<file path="config.mk">
export PLATFORM = asap7
export DESIGN_NAME = reset_ordered_set_tx
export DESIGN_NICKNAME = d
export VERILOG_FILES = /design/src/rtl/reset_ordered_set_tx.sv
export SDC_FILE = /design/constraint.sdc
export NUM_CORES = 1
export LEC_CHECK = 0
export BUFFER_PORTS_ARGS = -buffer_cell BUFx2_ASAP7_75t_R
export CAP_MARGIN = 20
export CORE_MARGIN = 1
export CORE_UTILIZATION = 50
export CORNER = BC
export DETAILED_ROUTE_END_ITERATION = 7
export MAX_ROUTING_LAYER = M5
export PLACE_DENSITY = 0.81
export SYNTH_ARGS = -nofsm -noshare
export SYNTH_HDL_FRONTEND = slang
export SYNTH_SLANG_ARGS = --single-unit
</file>
<file path="constraint.sdc">
# times in ps, capacitances in fF
create_clock -name CLK -period 290 [get_ports CLK]
set_input_delay 14.5 -clock CLK [delete_from_list [all_inputs] [get_ports CLK]]
set_output_delay 14.5 -clock CLK [all_outputs]
set_load 1 [all_outputs]
</file>
<file path="src/rtl/reset_ordered_set_tx.sv">
// Hard Reset / Cable Reset transmitter: serialises preamble plus the 4-symbol
// reset ordered set toward the BMC encoder and strobes the ALERT set bits.
module reset_ordered_set_tx #(
    parameter int BIT_DIV       = 4,
    parameter int PREAMBLE_BITS = 64
) (
    input  logic        CLK,
    input  logic        reset,
    input  logic [7:0]  TRANSMIT,
    input  logic        TRANSMIT_WR,
    input  logic        PHY_Stop_Attempting_Reset,
    output logic        tx_en,
    output logic        tx_bit,
    output logic        tx_busy,
    output logic [15:0] ALERT_SET,
    output logic        hardReset,
    output logic        cableReset
);

    // Bit counter must hold both the preamble index and the 20 K-code bits.
    localparam int CW = (PREAMBLE_BITS > 32) ? $clog2(PREAMBLE_BITS) : 5;
    localparam int DW = $clog2(BIT_DIV);

    typedef enum logic [1:0] {
        IDLE     = 2'd0,
        PREAMBLE = 2'd1,
        KCODE    = 2'd2,
        DONE     = 2'd3
    } state_t;

    state_t          state_r, state_s;
    logic [CW-1:0]   bit_cnt_r, bit_cnt_s;
    logic [DW-1:0]   div_cnt_r, div_cnt_s;
    logic            cable_r, cable_s;
    logic            valid_wr_s;
    logic            bit_end_s;
    logic            tx_en_s, tx_bit_s, tx_busy_s, hard_s, cable_rst_s;
    logic [15:0]     alert_s;
    logic            unused_s;

    // Symbols are packed so that pattern bit k is the k-th bit on the wire.
    function automatic logic kcode_bit(input logic is_cable, input logic [4:0] idx);
        logic [19:0] pat;
        if (is_cable) begin
            pat = {5'b00110, 5'b00111, 5'b11000, 5'b00111};
        end else begin
            pat = {5'b11001, 5'b00111, 5'b00111, 5'b00111};
        end
        return pat[idx];
    endfunction

    assign unused_s   = ^TRANSMIT[7:3];
    assign valid_wr_s = TRANSMIT_WR && ((TRANSMIT[2:0] == 3'b101) || (TRANSMIT[2:0] == 3'b110));
    assign bit_end_s  = (div_cnt_r == DW'(BIT_DIV - 1));

    // Next-state, counters and next-cycle output values.
    always_comb begin
        state_s     = state_r;
        bit_cnt_s   = bit_cnt_r;
        div_cnt_s   = div_cnt_r;
        cable_s     = cable_r;
        alert_s     = 16'h0000;
        hard_s      = 1'b0;
        cable_rst_s = 1'b0;
        tx_bit_s    = 1'b0;

        case (state_r)
            IDLE: begin
                if (valid_wr_s) begin
                    state_s   = PREAMBLE;
                    bit_cnt_s = '0;
                    div_cnt_s = '0;
                    cable_s   = (TRANSMIT[2:0] == 3'b110);
                end else begin
                    state_s = IDLE;
                end
            end
            PREAMBLE, KCODE: begin
                if (PHY_Stop_Attempting_Reset) begin
                    // Abort beats completion even on the final bit cycle.
                    state_s    = IDLE;
                    bit_cnt_s  = '0;
                    div_cnt_s  = '0;
                    alert_s[4] = 1'b1;
                end else if (!bit_end_s) begin
                    div_cnt_s = div_cnt_r + DW'(1);
                end else if (state_r == PREAMBLE && bit_cnt_r == CW'(PREAMBLE_BITS - 1)) begin
                    state_s   = KCODE;
                    bit_cnt_s = '0;
                    div_cnt_s = '0;
                end else if (state_r == KCODE && bit_cnt_r == CW'(19)) begin
                    state_s     = DONE;
                    bit_cnt_s   = '0;
                    div_cnt_s   = '0;
                    alert_s[6]  = 1'b1;
                    hard_s      = !cable_r;
                    cable_rst_s = cable_r;
                end else begin
                    bit_cnt_s = bit_cnt_r + CW'(1);
                    div_cnt_s = '0;
                end
            end
            DONE: begin
                state_s = IDLE;
            end
            default: begin
                state_s   = IDLE;
                bit_cnt_s = '0;
                div_cnt_s = '0;
            end
        endcase

        if (valid_wr_s && state_r != IDLE) begin
            alert_s[5] = 1'b1;
        end else begin
            alert_s[5] = alert_s[5];
        end

        case (state_s)
            PREAMBLE: tx_bit_s = bit_cnt_s[0];
            KCODE:    tx_bit_s = kcode_bit(cable_s, bit_cnt_s[4:0]);
            default:  tx_bit_s = 1'b0;
        endcase

        tx_en_s   = (state_s == PREAMBLE) || (state_s == KCODE);
        tx_busy_s = (state_s != IDLE);
    end

    // State, counters and all outputs are registered.
    always_ff @(posedge CLK or negedge reset) begin
        if (!reset) begin
            state_r    <= IDLE;
            bit_cnt_r  <= '0;
            div_cnt_r  <= '0;
            cable_r    <= 1'b0;
            tx_en      <= 1'b0;
            tx_bit     <= 1'b0;
            tx_busy    <= 1'b0;
            ALERT_SET  <= 16'h0000;
            hardReset  <= 1'b0;
            cableReset <= 1'b0;
        end else begin
            state_r    <= state_s;
            bit_cnt_r  <= bit_cnt_s;
            div_cnt_r  <= div_cnt_s;
            cable_r    <= cable_s;
            tx_en      <= tx_en_s;
            tx_bit     <= tx_bit_s;
            tx_busy    <= tx_busy_s;
            ALERT_SET  <= alert_s;
            hardReset  <= hard_s;
            cableReset <= cable_rst_s;
        end
    end

endmodule

</file>
==> results.tsv, run 1 <==
stage	metric	value	unit
placement	hpwl	245.7	um
worst_setup_path	worstPathRequired	311	ps
clock_tree	tritoncts	built	
placement	gp_congestion	0.5747	
clock_tree	insertion_delay	33	ps
yosys	synthSimpleGateAreaFrac	26.95	%
power	finalPower	206.7	uW
timing	fmax	3950	MHz
yosys	syn_inst	144	
timing	relSlewSlack	81.37	%
route	routed_via_density	5.636	
power	p_int	124.5	uW
yosys	ys.flop_type	DFFASRHQNx1	
final_layout	ff_latch_area	7.203	sq um
power	combinationalPowerShare	33.4	%
power	cellPowerDensity	9736	nW/um^2
clock_tree	cts_resized	0	
clock_tree	cts_made_buffers	3	
clock_tree	clockBufferDepth	2	
hold_path	hold_path_class	primary input to flop	
timing	setup_viol	0	
yosys	synth.distinct_cells	36	
route	first_pass_iters	2	
timing	rsz0062_at_grt	no	
power	p_switching	82.20	uW
power	leakagePower	9.930	nW
yosys	synth-adder-area-share	0	%
yosys	syn_area	18.72	sq um
worst_setup_path	worstPathArrival	274	ps
floorplanning	core_area	35.93	sq um
floorplanning	design.portCount	33	
floorplanning	die_w	8.118	um
floorplanning	dieArea	65.90	sq um
status	status	complete, no violations	
yosys	synth-xor-area-share	4.361	%
final_layout	multi_input_area	8.675	sq um
yosys	ys_async_sr_fraction	100.0	%
final_layout	final_nets	189	
clock_tree	cts.clk_slew.worst_paths	23	ps
final_layout	mostFrequentLayoutCell	INVx1	
yosys	avgSynthCellArea	0.1300	sq um
placement	io_buffers	14	
global_routing	grt_pass1_wl	507	um
timing	slew_viol_final	0	
floorplanning	rows	22	
global_routing	grt_pass1_vias	1205	
final_layout	final_cell_mix	22 x INVx1, 21 x BUFx2, 19 x DFFASRHQNx1, 19 x TIEHIx1, 13 x TIELOx1	
final_layout	fillers	206	
final_layout	drive_gt1_share	29.55	%
power	clkPwrFrac	23.1	%
yosys	synth_comb_area_leader	simple AND/OR/NAND/NOR gates	
route	routed_wirelength	302	um
route	avgRoutedWirePerCell	1.373	um
worst_setup_path	crit_type	flop to flop	
worst_setup_path	start_kind	flop	
floorplanning	chipHeight	8.118	um
worst_setup_path	end_kind	flop	
route	drtIter0Drc	38	
final_layout	antenna-diode-count	0	
global_routing	grt-ovfl-total	0	
worst_setup_path	crit_fanout	8	
timing	clock-skew-final	2.405	ps
yosys	ys_ff_latch	19	
timing	setup_slack	36.81	ps
clock_tree	cts_root_buf	BUFx2	
yosys	synth_compound_area_share	15.03	%
route	drc_errors	0	
route	via_count	1240	
flow_run	max_cap_violations	0	
placement	dpl_worst_slack	40.81	ps
power	seqPwrFrac	43.5	%
final_layout	area_growth	13.39	%
clock_tree	htree_levels	1	
timing	whs	4.626	ps
clock_tree	cts_sinks	19	
floorplanning	start_util	52.11	%
yosys	synth_seq_area_share	38.47	%
timing	finalSetupTns	0	ps
timing	worst_pin_slew	59.61	ps
route	antenna_left	0	
yosys	yosysWarnings	1	
timing	layout_min_cycle_time	253.2	ps
timing	period_share	87.31	%
timing	hold_violations	0	
clock_tree	cts_setup_buffers	0	
global_routing	grt_max_degree	20	
power	vdd.ir_drop.worst	3.106	mV
power	p_sw_share	39.77	%
global_routing	grt_usage	7.733	%
## power by group through the flow
stage / logic (mW) / clock network (mW) / registers [mW]
after floorplan: 0.0680 / 0 / 0.0880
after global placement: 0.0668 / 0 / 0.0918
after detailed placement: 0.0678 / 0 / 0.0920
after CTS: 0.0689 / 0.0492 / 0.0898
after global routing: 0.0723 / 0.0511 / 0.0909
final: 0.0690 / 0.0478 / 0.0899
## path summary, 6_finish.rpt
path | end | cells past startpoint | slack, ps | start
min in group asynchronous | ALERT_SET[5] | 3 | 8 | reset
max reg2reg | tx_bit | 7 | 37 | bit_cnt_r[0]
max | tx_bit | 7 | 37 | bit_cnt_r[0]
min | ALERT_SET[5] | 3 | 5 | TRANSMIT_WR
max in group asynchronous | bit_cnt_r[3] | 3 | 268 | reset
min reg2reg | hardReset | 1 | 45 | cable_r
## repair_timing
| item | CTS | global route |
|---|---|---|
| setup endpoints to repair | 0 | 0 |
| endpoints found under the hold margin | 20 | 0 |
| hold buffers | 3 | 0 |
## kinds of logic (layout without fill, tap and decap cells)
family,after synthesis,count (layout)
AO/OA/AOI/OAI,24,24
XOR/XNOR,5,5
buffers and inverters,44,46
flip-flops,19,19
other,2,32
AND/OR/NAND/NOR,50,50
## through the flow
stage | util, % | std cells | instance area, sq um
CTS | 59.09 | 220 | 21.23
floorplan | - | 174 | 20.03
detailed placement | 57.67 | 213 | 20.72
finish | 59.09 | 220 | 21.23
global route | 59.09 | 220 | 21.23
global placement | 57.67 | 213 | 20.72
## synth_stat cells, types with 2 or more instances
library cell  count  area (sq um)
NAND2x1           5        0.4374
XOR2x2            3        0.4811
OR2x2             5        0.4374
AO32x1            2        0.2333
AO211x2           2        0.4666
OR5x1             4        0.4666
OR4x1             3        0.3062
AND2x2            6        0.5249
AND3x1            5        0.4374
BUFx2            15         1.094
OA211x2           3        0.3499
INVx1            22        0.9623
INVx2             3        0.1750
AND4x1            3        0.3062
AO21x1            8        0.6998
DFFASRHQNx1      19         7.203
NOR2x1            5        0.4374
OR3x1             6        0.5249
BUFx6f            3        0.4374
NOR3x1            2        0.3208
AOI21x1           3        0.3499
OA21x2            3        0.3062
## flip-flops by register name (all words and copies together) (netlist names)
| register | count |
|---|---|
| ALERT_SET | 3 |
| bit_cnt_r | 6 |
| tx_bit | 1 |
| cable_r | 1 |
| tx_busy | 1 |
| hardReset | 1 |
| tx_en | 1 |
| cableReset | 1 |
| state_r | 2 |
| div_cnt_r | 2 |
## area by class of cell
| class | instances | share of cell area [%] |
|---|---|---|
| Clock buffer | 4 | 1.374 |
| Inverter | 25 | 5.357 |
| Multi-Input combinational cell | 79 | 40.87 |
| Sequential cell | 19 | 33.93 |
| Tap cell | 44 | 6.044 |
| Tie cell | 32 | 6.593 |
| Timing Repair Buffer | 17 | 5.838 |
## routing by layer
metal	track usage [%]	part of all wire (%)	wire (um)
M2	12.33	37	111
M3	12.61	51	155
M4	1.561	7.0	21
M5	2.294	4.3	13
M6	-	0	0
M7	-	0	0
## worst max-delay path, cell delays in order (launching register included)
cell	delay (ps)
DFFASRHQNx1	63
OR3x1	29
OR3x2	30
OR3x1	25
OA21x2	22
OR4x2	36
AOI21x1	13
AO211x2	22
Note: power is estimated with default switching activity, not from simulation.
==> run 2, diff against run 1 <==
--- a/config.mk
+++ b/config.mk
@@ -8,11 +8,12 @@
 export BUFFER_PORTS_ARGS = -buffer_cell BUFx2_ASAP7_75t_R
 export CAP_MARGIN = 20
 export CORE_MARGIN = 1
-export CORE_UTILIZATION = 50
+export CORE_UTILIZATION = 37
 export CORNER = BC
 export DETAILED_ROUTE_END_ITERATION = 7
 export MAX_ROUTING_LAYER = M5
-export PLACE_DENSITY = 0.81
+export PLACE_DENSITY = 0.67
+export RECOVER_POWER = 100
 export SYNTH_ARGS = -nofsm -noshare
 export SYNTH_HDL_FRONTEND = slang
 export SYNTH_SLANG_ARGS = --single-unit
==> constraint.sdc (replaced) <==
# times in ps, capacitances in fF
create_clock -name CLK -period 225 [get_ports CLK]
set_input_delay 11.25 -clock CLK [delete_from_list [all_inputs] [get_ports CLK]]
set_output_delay 11.25 -clock CLK [all_outputs]
set_load 1 [all_outputs]
==> results.tsv, run 2 (synthesis results as in run 1) <==
stage	metric	value	unit	change
route	via_count	1363		was 1,240
hold_path	hold_path_class	primary input to flop		unchanged
placement	hpwl	269.2	um	was 245.7 um
power	finalPower	307.9	uW	was 206.7 uW
global_routing	grt_usage	6.752	%	was 7.733%
floorplanning	chipHeight	9.113	um	was 8.118 um
floorplanning	core_area	49.66	sq um	was 35.93 sq um
power	vdd.ir_drop.worst	2.624	mV	was 3.106 mV
status	status	finished, violations left		was complete, no violations
clock_tree	cts.clk_slew.worst_paths	28	ps	was 23 ps
clock_tree	cts_root_buf	BUFx2		unchanged
final_layout	largest_reg_flops	6		unchanged
timing	finalSetupTns	-10.45	ps	was 0 ps
final_layout	final_cell_area	24.29	sq um	was 21.23 sq um
timing	slew_viol_final	0		unchanged
final_layout	drive_gt1_share	40.29	%	was 29.55%
route	drtIter0Drc	27		was 38
timing	hold_violations	0		unchanged
clock_tree	htree_levels	1		unchanged
route	drc_errors	0		unchanged
final_layout	final_nets	219		was 189
route	drt-m2-wl	136	um	was 111 um
final_layout	mostFrequentLayoutCell	BUFx3		was INVx1
timing	relSlewSlack	80.73	%	was 81.37%
route	m3_length	157	um	was 155 um
global_routing	grt_max_degree	20		unchanged
status	violations	setup timing		
global_routing	grt_pass1_wl	535	um	was 507 um
flow_run	max_cap_violations	0		unchanged
timing	period_share	104.6	%	was 87.31%
clock_tree	insertion_delay	35	ps	was 33 ps
timing	fmax	4247	MHz	was 3950 MHz
worst_setup_path	r2r_setup_slack	-10	ps	was 37 ps
clock_tree	clockBufferDepth	2		unchanged
timing	rsz0062_at_grt	yes		was no
worst_setup_path	worst-r2r-cell-count	8		was 7
placement	place_inst	246		was 213
worst_setup_path	crit_type	flop to flop		unchanged
final_layout	fillers	289		was 206
floorplanning	die_w	9.113	um	was 8.118 um
route	routed_via_density	5.283		was 5.636
global_routing	grt_pass1_vias	1272		was 1,205
route	wl_m4	28	um	was 21 um
final_layout	antenna-diode-count	0		unchanged
power	cellPowerDensity	12680	nW/um^2	was 9736 nW/um^2
final_layout	final_util	48.91	%	was 59.09%
final_layout	multi_input_area	8.690	sq um	was 8.675 sq um
route	first_pass_iters	2		unchanged
worst_setup_path	end_kind	flop		unchanged
timing	setup_slack	-10.45	ps	was 36.81 ps
floorplanning	start_util	37.70	%	was 52.11%
final_layout	stdcell_count	258		was 220
route	routed_wirelength	338	um	was 302 um
floorplanning	rows	26		was 22
route	avgRoutedWirePerCell	1.310	um	was 1.373 um
hold_path	whs_path_depth	3		unchanged
final_layout	reg.largest.list	bit_cnt_r (6), ALERT_SET (3)		unchanged
timing	layout_min_cycle_time	235.5	ps	was 253.2 ps
placement	place_area	23.26	sq um	was 20.72 sq um
placement	gp_congestion	0.5402		was 0.5747
clock_tree	cts_sinks	19		unchanged
floorplanning	dieArea	83.05	sq um	was 65.90 sq um
worst_setup_path	worstPathRequired	249	ps	was 311 ps
floorplanning	design.portCount	33		unchanged
worst_setup_path	start_kind	flop		unchanged
timing	worst_pin_slew	61.67	ps	was 59.61 ps
global_routing	grt-ovfl-total	0		unchanged
worst_setup_path	crit_fanout	5		was 8
final_layout	largest_register	bit_cnt_r		unchanged
worst_setup_path	worstPathArrival	259	ps	was 274 ps
final_layout	area_growth	29.75	%	was 13.39%
timing	clock-skew-final	2.579	ps	was 2.405 ps
final_layout	final_cell_mix	24 x BUFx3, 22 x INVx1, 22 x BUFx2		was 22 x INVx1, 21 x BUFx2, 19 x DFFASRHQNx1, 19 x TIEHIx1, 13 x TIELOx1
route	antenna_left	0		unchanged
clock_tree	cts_made_buffers	3		unchanged
placement	io_buffers	14		unchanged
power	leakagePower	13.64	nW	was 9.930 nW
timing	setup_viol	1		was 0
clock_tree	tritoncts	built		unchanged
final_layout	ff_latch_area	7.203	sq um	unchanged
run 2: cell count changes in the layout (fill, tap and decap cells not counted), sizes merged:
cell and delta:
BUF +29, INV +1
run 2: power breakdown:
| group | internal, mW | switching [mW] |
|---|---|---|
| sequential | 0.0966 | 0.00942 |
| clock | 0.0212 | 0.0459 |
| combinational | 0.0686 | 0.0662 |
run 2: stage by stage:
stage	setup slack (ps)	hold slack, ps
2_1_floorplan	-7.633	-5.654
3_3_place_gp	-9.792	20.83
3_5_place_dp	-11.37	20.59
4_1_cts	-9.488	1.862
5_1_grt	-14.83	0.6929
6_report	-10.45	1.856
run 2: per-layer routing:
| layer | global-route usage (%) | part of all wire (%) |
|---|---|---|
| M2 | 11.65 | 40 |
| M6 | - | 0 |
| M4 | 1.439 | 8.3 |
| M7 | - | 0 |
| M5 | 2.202 | 4.7 |
| M3 | 10.08 | 46 |
run 2: worst max-delay path, cell delays in order (launching register included):
cell	delay [ps]
DFFASRHQNx1	58
XOR2x2	38
BUFx6f	15
NAND2x2	6
OR3x1	23
OAI22x1	18
AO211x2	23
AND3x1	18
AO211x2	21
run 2: area by class of cell:
type	count	share of cell area [%]
tie cells	32	5.762
well taps	52	6.242
inverters	25	4.682
multi-input cells	79	35.77
clock buffers	3	0.9004
flip-flops and latches	19	29.65
clock inverters	1	0.3601
repair buffers	47	16.63
run 2: path summary, 6_finish.rpt:
kind,end,startpoint
setup / recovery,tx_bit,state_r[1]
hold / removal,cable_r,TRANSMIT[1]
setup reg to reg,tx_bit,state_r[1]
hold reg to reg,hardReset,cable_r
max in group asynchronous,div_cnt_r[0],reset
min in group asynchronous,ALERT_SET[6],reset
run 2: timing repair:
action | CTS | global route
setup endpoints to repair | 1 | 1
hold buffers | 5 | 0
setup buffers | 1 | 2
gates resized for setup | 1 | 1
hold endpoints to repair | 21 | 0
pin swaps | 3 | 11
==> run 3, diff against run 2 <==
--- a/config.mk
+++ b/config.mk
@@ -14,6 +14,7 @@
 export MAX_ROUTING_LAYER = M5
 export PLACE_DENSITY = 0.67
 export RECOVER_POWER = 100
+export SKIP_CTS_REPAIR_TIMING = 1
 export SYNTH_ARGS = -nofsm -noshare
 export SYNTH_HDL_FRONTEND = slang
 export SYNTH_SLANG_ARGS = --single-unit
==> results.tsv, run 3 (synthesis results as in run 1) <==
stage	metric	value	unit	change
timing	setup_slack	-8.500	ps	was -10.45 ps
floorplanning	start_util	37.70	%	unchanged
timing	worst_pin_slew	61.63	ps	was 61.67 ps
floorplanning	rows	26		unchanged
final_layout	final_cell_mix	24 x BUFx3, 22 x INVx1, 22 x BUFx2		unchanged
worst_setup_path	worstPathRequired	248	ps	was 249 ps
clock_tree	cts_sinks	19		unchanged
worst_setup_path	worstPathCellList	XOR2x2, BUFx6f, AND2x4, AO221x1, INVx2, AO211x2, AND3x1, AO211x2		was XOR2x2, BUFx6f, NAND2x2, OR3x1, OAI22x1, AO211x2, AND3x1, AO211x2
final_layout	ff_latch_area	7.203	sq um	unchanged
timing	whs	1.817	ps	was 1.856 ps
hold_path	hold_path_class	primary input to asynchronous set/reset pin		was primary input to flop
final_layout	drive_gt1_share	40.29	%	unchanged
final_layout	largest_reg_flops	6		unchanged
route	via_count	1344		was 1,363
worst_setup_path	worst-path-buf-inv	2		was 1
clock_tree	clockBufferDepth	2		unchanged
final_layout	fillers	290		was 289
clock_tree	cts_root_buf	BUFx2		unchanged
worst_setup_path	crit_family	compound AO/OA/AOI/OAI gates		unchanged
route	routed_via_density	5.209		was 5.283
worst_setup_path	start_kind	flop		unchanged
clock_tree	htree_levels	1		unchanged
worst_setup_path	end_kind	flop		unchanged
global_routing	grt_pass1_vias	1242		was 1,272
power	cellPowerDensity	12640	nW/um^2	was 12,680 nW/um^2
final_layout	area_growth	29.90	%	was 29.75%
final_layout	largest_register	bit_cnt_r		unchanged
route	first_pass_iters	2		unchanged
timing	relSlewSlack	80.74	%	was 80.73%
timing	setup_viol	1		unchanged
route	drc_errors	0		unchanged
clock_tree	insertion_delay	35	ps	about the same
timing	layout_min_cycle_time	233.5	ps	was 235.5 ps
placement	hpwl	269.2	um	unchanged
flow_run	max_cap_violations	0		unchanged
power	finalPower	307.3	uW	was 307.9 uW
floorplanning	core_area	49.66	sq um	unchanged
floorplanning	design.portCount	33		unchanged
clock_tree	cts_made_buffers	3		unchanged
timing	hold_violations	0		unchanged
power	leakagePower	13.78	nW	was 13.64 nW
final_layout	mostFrequentLayoutCell	BUFx3		unchanged
floorplanning	chipHeight	9.113	um	unchanged
timing	rsz0062_at_grt	yes		unchanged
final_layout	antenna-diode-count	0		unchanged
global_routing	grt_max_degree	20		unchanged
worst_setup_path	crit_top_cell	AO211x2		unchanged
worst_setup_path	crit_fanout	4		was 5
worst_setup_path	slowest_delay	58	ps	about the same
worst_setup_path	crit_path_top_delay_cell	DFFASRHQNx1		unchanged
global_routing	grt-ovfl-total	0		unchanged
status	status	finished, violations left		unchanged
placement	io_buffers	14		unchanged
clock_tree	tritoncts	built		unchanged
worst_setup_path	crit_type	flop to flop		unchanged
timing	slew_viol_final	0		unchanged
route	avgRoutedWirePerCell	1.295	um	was 1.310 um
timing	period_share	103.8	%	was 104.6%
clock_tree	cts.clk_slew.worst_paths	28	ps	about the same
final_layout	final_nets	219		unchanged
route	drtIter0Drc	37		was 27
timing	fmax	4283	MHz	was 4247 MHz
final_layout	reg.largest.list	bit_cnt_r (6), ALERT_SET (3)		unchanged
final_layout	multi_input_area	8.690	sq um	unchanged
status	violations	setup timing		unchanged
route	antenna_left	0		unchanged
power	vdd.ir_drop.worst	2.621	mV	was 2.624 mV
global_routing	grt_pass1_wl	526	um	was 535 um
worst_setup_path	worstPathArrival	257	ps	was 259 ps
route	routed_wirelength	334	um	was 338 um
floorplanning	dieArea	83.05	sq um	unchanged
global_routing	grt_usage	6.645	%	was 6.752%
floorplanning	die_w	9.113	um	unchanged
placement	gp_congestion	0.5402		unchanged
timing	clock-skew-final	2.495	ps	was 2.579 ps
[run 3: metal layers]
metal / vias to the layer above / GRT usage (%) / wire length [um]
M1: 552 / - / -
M2: 720 / 11.55 / 139
M3: 53 / 9.802 / 154
M4: 19 / 1.439 / 24
M5: 0 / 2.202 / 16
M6: 0 / - / 0
M7: - / - / 0
[run 3: final timing paths]
check / start / end / slack (ps) / cells past startpoint
setup / recovery: state_r[1] / tx_bit / -9 / 8
hold / removal: reset / ALERT_SET[6] / 2 / 3
setup reg to reg: state_r[1] / tx_bit / -9 / 8
hold reg to reg: cable_r / hardReset / 46 / 1
max in group asynchronous: reset / div_cnt_r[0] / 208 / 3
min in group CLK: TRANSMIT[1] / cable_r / 3 / 3
[run 3: per-stage QoR]
stage / setup slack, ps / instances / area, sq um / TNS [ps] / utilization (%)
global route: -12.46 / 258 / 24.32 / -12.77 / 48.97
floorplan: -7.633 / 174 / 20.03 / -7.633 / -
global placement: -9.792 / 246 / 23.26 / -9.792 / 46.83
finish: -8.500 / 258 / 24.32 / -8.500 / 48.97
CTS: -16.56 / 250 / 23.56 / -16.56 / 47.45
detailed placement: -11.37 / 246 / 23.26 / -11.37 / 46.83
[run 3: cell type report]
cell class	instances	share of cell area, %
clock buffer	3	0.8993
clock inverter	1	0.3597
inverter	25	4.676
multi-input combinational	79	35.73
sequential	19	29.62
tap	52	6.235
tie	32	5.755
timing repair buffer	47	16.73
[run 3: tightest hold or removal path, delay by kind of cell]
family	cells	cell delay, ps
buffers and inverters	3	53
[run 3: where the power goes]
part | switching [mW] | internal, mW | leakage, nW
logic | 0.0659 | 0.0683 | 11.6
registers | 0.00942 | 0.0966 | 1.95
clock network | 0.0458 | 0.0212 | 0.196
